[config.mk]
export PLATFORM = ihp-sg13g2
export DESIGN_NAME = sub_scoreboard
export DESIGN_NICKNAME = d
export VERILOG_FILES = /design/src/rtl/arith_tb_pkg.sv /design/src/rtl/sub_sb_cmp.sv /design/src/rtl/sub_scoreboard.sv
export SDC_FILE = /design/constraint.sdc
export NUM_CORES = 1
export LEC_CHECK = 0
export BUFFER_PORTS_ARGS = -buffer_cell sg13g2_buf_2
export CAP_MARGIN = 20
export CORE_ASPECT_RATIO = 0.9
export CORE_MARGIN = 18
export CORE_UTILIZATION = 30
export CTS_BUF_LIST = sg13g2_buf_2 sg13g2_buf_4 sg13g2_buf_8
export CTS_CLUSTER_DIAMETER = 40
export DETAILED_ROUTE_END_ITERATION = 7
export PLACE_DENSITY_LB_ADDON = 0.08
export SETUP_SLACK_MARGIN = 0.02
export SLEW_MARGIN = 10
export SYNTH_ARGS = -nofsm -noshare
export SYNTH_HDL_FRONTEND = slang
export SYNTH_SLANG_ARGS = --single-unit
[constraint.sdc]
create_clock -name clk -period 4.5 [get_ports clk]
set_clock_uncertainty 0.05 [all_clocks]
set_input_delay 0.9 -clock clk [delete_from_list [all_inputs] [get_ports clk]]
set_output_delay 0.9 -clock clk [all_outputs]
set_load 0.05 [all_outputs]
[src/rtl/arith_tb_pkg.sv]
// Shared definitions for the arithmetic testbench chain: scoreboard FSM states and drain depth.
package arith_tb_pkg;

  typedef enum logic [1:0] {
    IDLE  = 2'd0,
    RUN   = 2'd1,
    DRAIN = 2'd2,
    DONE  = 2'd3
  } state_t;

  // Cycles spent in DRAIN so the last accepted sample clears both pipeline stages.
  localparam int DRAIN_CYC = 2;

endpackage

[src/rtl/sub_sb_cmp.sv]
// First scoreboard stage: registers an accepted pair with its sample index and flags a mismatch.
module sub_sb_cmp #(
  parameter int WIDTH = 32,
  parameter int CNT_W = 16
) (
  input  logic             clk,
  input  logic             reset,
  input  logic             in_vld,
  input  logic [CNT_W-1:0] in_idx,
  input  logic [WIDTH-1:0] in_mon,
  input  logic [WIDTH-1:0] in_dtm,
  output logic             s1_vld,
  output logic [CNT_W-1:0] s1_idx,
  output logic [WIDTH-1:0] s1_mon,
  output logic [WIDTH-1:0] s1_dtm,
  output logic             s1_mis
);

  always_ff @(posedge clk or posedge reset) begin
    if (reset) begin
      s1_vld <= 1'b0;
      s1_idx <= '0;
      s1_mon <= '0;
      s1_dtm <= '0;
      s1_mis <= 1'b0;
    end else begin
      s1_vld <= in_vld;
      // mis is qualified by valid so stale payload never counts as an error
      s1_mis <= in_vld && (in_mon != in_dtm);
      if (in_vld) begin
        s1_idx <= in_idx;
        s1_mon <= in_mon;
        s1_dtm <= in_dtm;
      end
    end
  end

endmodule

[src/rtl/sub_scoreboard.sv]
// End-of-chain checker: compares model vs DUT results over a fixed-length run and issues a verdict.
module sub_scoreboard
  import arith_tb_pkg::*;
#(
  parameter int WIDTH     = 32,
  parameter int N_SAMPLES = 1024,
  parameter int MAX_ERR   = 0,
  parameter int CNT_W     = 16
) (
  input  logic             clk,
  input  logic             reset,
  input  logic             i_start,
  input  logic             i_valid,
  input  logic [WIDTH-1:0] i_mon_o,
  input  logic [WIDTH-1:0] i_dtm_o,
  output logic             o_busy,
  output logic             o_done,
  output logic             o_pass,
  output logic [CNT_W-1:0] o_smp_cnt,
  output logic [CNT_W-1:0] o_err_cnt,
  output logic             o_first_vld,
  output logic [CNT_W-1:0] o_first_idx,
  output logic [WIDTH-1:0] o_first_exp,
  output logic [WIDTH-1:0] o_first_act
);

  localparam logic [CNT_W-1:0] ACC_LAST   = CNT_W'(N_SAMPLES - 1);
  localparam logic [CNT_W-1:0] ERR_LIM    = CNT_W'(MAX_ERR);
  localparam logic [1:0]       DRAIN_LAST = 2'(DRAIN_CYC - 1);

  state_t           state, state_nxt;
  logic [CNT_W-1:0] acc_cnt;
  logic [1:0]       drain_cnt;
  logic             start_run, accept, to_done;

  logic             s1_vld, s1_mis;
  logic [CNT_W-1:0] s1_idx;
  logic [WIDTH-1:0] s1_mon, s1_dtm;

  always_ff @(posedge clk or posedge reset) begin
    if (reset) state <= IDLE;
    else       state <= state_nxt;
  end

  always_comb begin
    state_nxt = state;
    start_run = 1'b0;
    accept    = 1'b0;
    to_done   = 1'b0;
    case (state)
      IDLE, DONE: begin
        if (i_start) begin
          start_run = 1'b1;
          state_nxt = RUN;
        end
      end
      RUN: begin
        // RUN is left on the final accept, so acc_cnt < N_SAMPLES holds throughout
        if (i_valid) begin
          accept = 1'b1;
          if (acc_cnt == ACC_LAST) state_nxt = DRAIN;
        end
      end
      DRAIN: begin
        if (drain_cnt == DRAIN_LAST) begin
          to_done   = 1'b1;
          state_nxt = DONE;
        end
      end
      default: state_nxt = IDLE;
    endcase
  end

  always_ff @(posedge clk or posedge reset) begin
    if (reset) begin
      acc_cnt   <= '0;
      drain_cnt <= '0;
    end else begin
      if (start_run)   acc_cnt <= '0;
      else if (accept) acc_cnt <= acc_cnt + 1'b1;
      if (state == DRAIN) drain_cnt <= drain_cnt + 1'b1;
      else                drain_cnt <= '0;
    end
  end

  sub_sb_cmp #(
    .WIDTH (WIDTH),
    .CNT_W (CNT_W)
  ) u_cmp (
    .clk    (clk),
    .reset  (reset),
    .in_vld (accept),
    .in_idx (acc_cnt),
    .in_mon (i_mon_o),
    .in_dtm (i_dtm_o),
    .s1_vld (s1_vld),
    .s1_idx (s1_idx),
    .s1_mon (s1_mon),
    .s1_dtm (s1_dtm),
    .s1_mis (s1_mis)
  );

  // Second stage: counters, first-mismatch capture and the verdict
  always_ff @(posedge clk or posedge reset) begin
    if (reset) begin
      o_smp_cnt   <= '0;
      o_err_cnt   <= '0;
      o_first_vld <= 1'b0;
      o_first_idx <= '0;
      o_first_exp <= '0;
      o_first_act <= '0;
      o_pass      <= 1'b0;
    end else if (start_run) begin
      o_smp_cnt   <= '0;
      o_err_cnt   <= '0;
      o_first_vld <= 1'b0;
      o_first_idx <= '0;
      o_first_exp <= '0;
      o_first_act <= '0;
      o_pass      <= 1'b0;
    end else begin
      if (s1_vld) begin
        o_smp_cnt <= o_smp_cnt + 1'b1;
        o_err_cnt <= o_err_cnt + CNT_W'(s1_mis);
        if (s1_mis && !o_first_vld) begin
          o_first_vld <= 1'b1;
          o_first_idx <= s1_idx;
          o_first_exp <= s1_mon;
          o_first_act <= s1_dtm;
        end
      end
      // err_cnt is final here: the last sample left S2 during the first DRAIN cycle
      if (to_done) o_pass <= (o_err_cnt <= ERR_LIM);
    end
  end

  assign o_busy = (state == RUN) || (state == DRAIN);
  assign o_done = (state == DONE);

endmodule

==> results.cfg, run 1 <==
[flow_run]
cap_viol_max_count = 0

[routing]
routedWlPerCell_um = 32.2
route.detailed.drc = 0
drt_iter0_markers = 269
vias = 6863
ant_nets = 0
routed_wl_um = 38400
via_per_inst = 5.76
dr.pass1.iters = 4

[global_routing]
grtUsageTotal_pct = 6.60
grt_pass1_wl_um = 57500
antenna_found_initial = 0
first_global_vias = 7784
grt_max_degree = 9
overflow = 0

[timing]
rsz0062_at_grt = no
period_share_pct = 48.8
setup_viol_count_final = 0
slew_headroom_pct = 82.7
clock.fmax_ghz = 0.455
period_needed_ns = 2.20
worst_pin_slew_ns = 0.434
slew_viol_final = 0
setup_tns_ns = 0
timing_hold_violations_final = 0
drv_fanout = 0

[critical_path]
cp.required_ns = 4.63
reg2reg_depth = 9
crit_arrival_ns = 2.32
crit_fanout = 8
critPathKind = input port to register
cp-start-kind = input port
crit_path_end_kind = register

[clock_tree]
cts_hold_buf = 0
cts-htree-levels = 3
clock_latency_ns = 0.29
root_buffer = buf_8
cts.sinks = 216
postCtsSetupBuffers = 0
cts_inserted_buffers = 61
cts_tree = done
clock_path_buffers = 3
path_clk_slew_ns = 0.03
cts_resized = 0

[power_and_ir_drop]
total_leakage_power_nw = 2310
combPwrFrac_pct = 17.6
power_frac_clock_pct = 30.1
p_sw_share_pct = 25.7
p_per_area_nw_per_um2 = 299
p_seq_share_pct = 52.3
peakVddDrop_mv = 6.82
p_int_w = 0.00466
p_total_w = 0.00628
p_switching_w = 0.00161

[layout]
num-nets-final = 1218
finalNonFillerCells = 1192
final_layout_size_suffix_gt1_share_pct = 23.6
syn_to_final_growth_pct = 22.1
nFillCells = 3618
insertedDiodeCount = 0

[synth]
synth.net_count = 931
synth-seq-cells = 216
ys_seq_area_share_pct = 61.6
netlist_area_um2 = 17200
ys_types = 28
synth_flop_cell = dfrbpq_1
syn-mean-instance-area_um2 = 19.9
yosysWarnings = 1
synthesis.instances = 863

[hold_path]
hold-path-cell-count = 1
hold_class = register to register

[placed_design]
routabilityCongestion = 0.521
hpwl_um = 30100
place_inst = 1087
port_buffers = 183

[floorplanning]
ioPinCount = 184
dieWidth_um = 288
start_util_pct = 30.6
die_h_um = 263
taps = 0
core_um2 = 56200
die_area_um2 = 75800
placementRows = 59

[status]
status = complete, no violations
==> cells in the final DEF (no fill, tap or decap) <==
master / instances
dfrbpq_1: 216
nand2_1: 183
buf_2: 183
a21oi_1: 99
buf_1: 97
mux2_1: 74
buf_8: 73
xnor2_1: 54
nor2_1: 44
inv_1: 28
o21ai_1: 23
nand4_1: 21
inv_2: 18
nor4_1: 14
or3_1: 13
xor2_1: 10
nand3_1: 9
nor3_1: 6
inv_4: 5
and2_1: 4
nand3b_1: 3
nand2b_1: 3
or4_1: 3
a21o_1: 2
and4_1: 2
or2_1: 2
nor3_2: 1
nor4_2: 1
nor2b_1: 1
==> registers in the layout, indices dropped and copies added, names as in the netlist <==
name          count
u_cmp.s1_dtm     32
u_cmp.s1_mis      1
u_cmp.s1_idx     16
o_smp_cnt        16
o_first_vld       1
u_cmp.s1_vld      1
state             2
o_first_act      32
o_first_idx      16
drain_cnt         2
o_err_cnt        16
u_cmp.s1_mon     32
acc_cnt          16
o_pass            1
o_first_exp      32
==> synthesized netlist by cell type (4+ instances only) <==
library cell	count	area [µm²]
a21oi_1	99	898
and2_1	4	36.3
buf_1	14	102
buf_2	36	327
buf_4	5	72.6
dfrbpq_1	216	10600
inv_1	19	103
mux2_1	74	1340
nand2_1	183	1330
nand3_1	9	81.6
nand4_1	21	229
nor2_1	44	319
nor3_1	6	54.4
nor4_1	14	152
o21ai_1	23	209
or3_1	13	165
xnor2_1	54	784
xor2_1	10	145
==> critical path, cell delays in order <==
cell and delay (ns):
buf_2 0.06, nand3b_1 0.09, buf_1 0.21, buf_1 0.19
buf_1 0.20, buf_1 0.22, buf_1 0.25, mux2_1 0.21
==> final timing paths <==
path	startpoint	endpoint	slack [ns]
setup / recovery	i_valid	u_cmp.s1_mon[3]	2.30
hold / removal	drain_cnt[0]	drain_cnt[0]	0.22
setup reg to reg	u_cmp.s1_vld	o_first_exp[7]	2.45
hold reg to reg	drain_cnt[0]	drain_cnt[0]	0.22
max in group asynchronous	reset	o_first_idx[15]	2.55
min in group asynchronous	reset	u_cmp.s1_idx[1]	0.81
==> kinds of logic (layout without fill, tap and decap cells) <==
| kind of cell | after synthesis | count (layout) | share of synthesized area, % |
|---|---|---|---|
| buf+inv | 75 | 404 | 3.65 |
| xor+xnor | 64 | 64 | 5.41 |
| flops | 216 | 216 | 61.6 |
| compound gates | 124 | 124 | 6.59 |
| simple gates | 310 | 310 | 15.0 |
| mux | 74 | 74 | 7.81 |
==> area by class of cell <==
type	instances	area, µm²	area share (%)
clock buffers	73	1720	8.21
clock inverters	32	232	1.11
inverters	19	105	0.502
multi-input cells	572	5970	28.5
flip-flops and latches	216	10600	50.4
repair buffers	280	2360	11.3
==> power by group through the flow <==
stage	logic (W)	clock network [W]	registers, W
finish	0.00111	0.00189	0.00328
CTS	0.00113	0.00191	0.00329
global placement	0.00113	0	0.00331
detailed placement	0.00113	0	0.00331
floorplan	0.000336	0	0.00371
global route	0.00120	0.00200	0.00333
==> metal layers <==
metal   wire (µm)  GRT usage (%)
Metal5          0              0
Metal4        171         0.0400
Metal3      18100           11.3
Metal2      20100           15.5
==> stage by stage <==
step | util, % | cell area, µm² | setup WS (ns) | hold slack (ns)
finish | 37.3 | 21000 | 2.30 | 0.220
global route | 37.3 | 21000 | 2.20 | 0.226
CTS | 37.3 | 21000 | 2.31 | 0.218
detailed placement | 33.8 | 19000 | 1.97 | 0.208
global placement | 33.8 | 19000 | 2.00 | 0.209
floorplan | - | 17200 | 1.49 | 0.193
(Power assumes the default switching activity.)
==> inputs of run 2 (changes only) <==
==> constraint.sdc (replaced) <==
create_clock -name clk -period 2 [get_ports clk]
set_clock_uncertainty 0.05 [all_clocks]
set_input_delay 0.4 -clock clk [delete_from_list [all_inputs] [get_ports clk]]
set_output_delay 0.4 -clock clk [all_outputs]
set_load 0.05 [all_outputs]
==> run 2 against run 1 <==
Compared with the run above: hold slack better by 0.011 ns; register-to-register slack worse by 2.0 ns; non-clock buffer count up 19; clock power is 130% higher; die area did not move; first-iteration DRC count shrank 5.2%; sequential power grew 130%; worst setup slack lost 1.9 ns; largest cell class unchanged.
==> results.cfg, run 2 (synthesis gave the netlist of run 1 again) <==
[status]
status = complete, no violations

[timing]
drv_fanout = 0
setup_tns_ns = 0
timing_hold_violations_final = 0
clock.fmax_ghz = 0.646
slew_viol_final = 0
worst_slack_ns = 0.451
setup_viol_count_final = 0
period_needed_ns = 1.55
slew_headroom_pct = 77.2
worst_pin_slew_ns = 0.571
rsz0062_at_grt = no
period_share_pct = 77.5

[clock_tree]
root_buffer = buf_8
clock_path_buffers = 3
clock_latency_ns = 0.29
cts_resized = 0
cts_tree = done
cts.sinks = 216
cts_inserted_buffers = 61
postCtsSetupBuffers = 0
path_clk_slew_ns = 0.03
cts_hold_buf = 0
cts-htree-levels = 3

[global_routing]
use_metal4_pct = 0
top_usage_layer = Metal2
grt_max_degree = 9
use_metal2_pct = 16.6
overflow = 0
grtUsageTotal_pct = 6.99
first_global_vias = 7899
grt_use_metal3_pct = 11.8
antenna_found_initial = 0
grt_pass1_wl_um = 60600

[layout]
num-nets-final = 1237
syn_to_final_growth_pct = 24.3
fin_util_pct = 38.0
final_cell_mix = 216 x dfrbpq_1, 208 x buf_2, 183 x nand2_1, 99 x a21oi_1, 85 x buf_8
insertedDiodeCount = 0
final_layout_size_suffix_gt1_share_pct = 25.9
layout_commonest_cell = dfrbpq_1

[floorplanning]
ioPinCount = 184
die_h_um = 263
start_util_pct = 30.6
dieWidth_um = 288
core_um2 = 56200
die_area_um2 = 75800
placementRows = 59
taps = 0

[routing]
dr.pass1.iters = 4
ant_nets = 0
via_per_inst = 5.70
routedWlPerCell_um = 33.0
vias = 6889
routed_wl_um = 39900
drt_iter0_markers = 255
route.detailed.drc = 0

[flow_run]
cap_viol_max_count = 0

[placed_design]
hpwl_um = 31000
port_buffers = 183
routabilityCongestion = 0.524
place_ws_ns = 0.289

[critical_path]
critPathKind = register to register
crit_chain = nand2_1 > nor2_1 > buf_8 > buf_2 > nand2_1 > a21oi_1
critPathMaxStageDelay_ns = 0.45
crit_fanout = 8
crit_arrival_ns = 1.66
crit_path_end_kind = register
cp.required_ns = 2.11
cp-start-kind = register
cp_slowest_cell = nor2_1
crit_path_frequent_cell = nand2_1

[hold_path]
hold_class = register to register

[power_and_ir_drop]
p_per_area_nw_per_um2 = 663
peakVddDrop_mv = 5.85
total_leakage_power_nw = 2300
==> run 2: layer usage <==
layer | up-vias | wire length [µm]
Metal5 | - | 0
Metal4 | 0 | 160
Metal3 | 13 | 18800
Metal2 | 3122 | 21000
Metal1 | 3754 | -
==> run 2: power by group <==
part / internal (W) / switching, W
sequential: 0.00693 / 0.000460
combinational: 0.000817 / 0.00168
clock: 0.00278 / 0.00150
total: 0.0105 / 0.00364
==> run 2: path summary, 6_finish.rpt <==
| path | slack (ns) | startpoint | depth (start not counted) | to |
|---|---|---|---|---|
| min | 0.23 | drain_cnt[0] | 1 | drain_cnt[0] |
| max | 0.45 | u_cmp.s1_vld | 6 | o_first_idx[1] |
| min in group asynchronous | 0.33 | reset | 2 | u_cmp.s1_idx[4] |
| max in group asynchronous | 0.96 | reset | 5 | o_first_exp[26] |
| min reg2reg | 0.23 | drain_cnt[0] | 1 | drain_cnt[0] |
| max reg2reg | 0.45 | u_cmp.s1_vld | 6 | o_first_idx[1] |
==> run 2: cell type report <==
type                       count  area, µm²
sequential                   216      10600
inverter                      19        109
clock inverter                29        207
clock buffer                  74       1750
fill                        3565      34800
multi-input combinational    572       5970
timing repair buffer         299       2740
==> run 2: worst max-delay path, delay by kind of cell (launching register included) <==
kind | cells | cell delay [ns]
AO/OA/AOI/OAI | 1 | 0.08
flip-flops | 1 | 0.30
AND/OR/NAND/NOR | 3 | 0.65
buffers and inverters | 2 | 0.34
==> run 2: stage by stage <==
step	power [W]	hold WS (ns)	instances	area [µm²]
final	0.0142	0.232	1209	21400
after global routing	0.0148	0.221	1209	21400
after CTS	0.0143	0.227	1209	21400
after detailed placement	0.0100	0.216	1106	19400
after global placement	0.0100	0.217	1106	19400
after floorplan	0.00909	0.193	863	17200
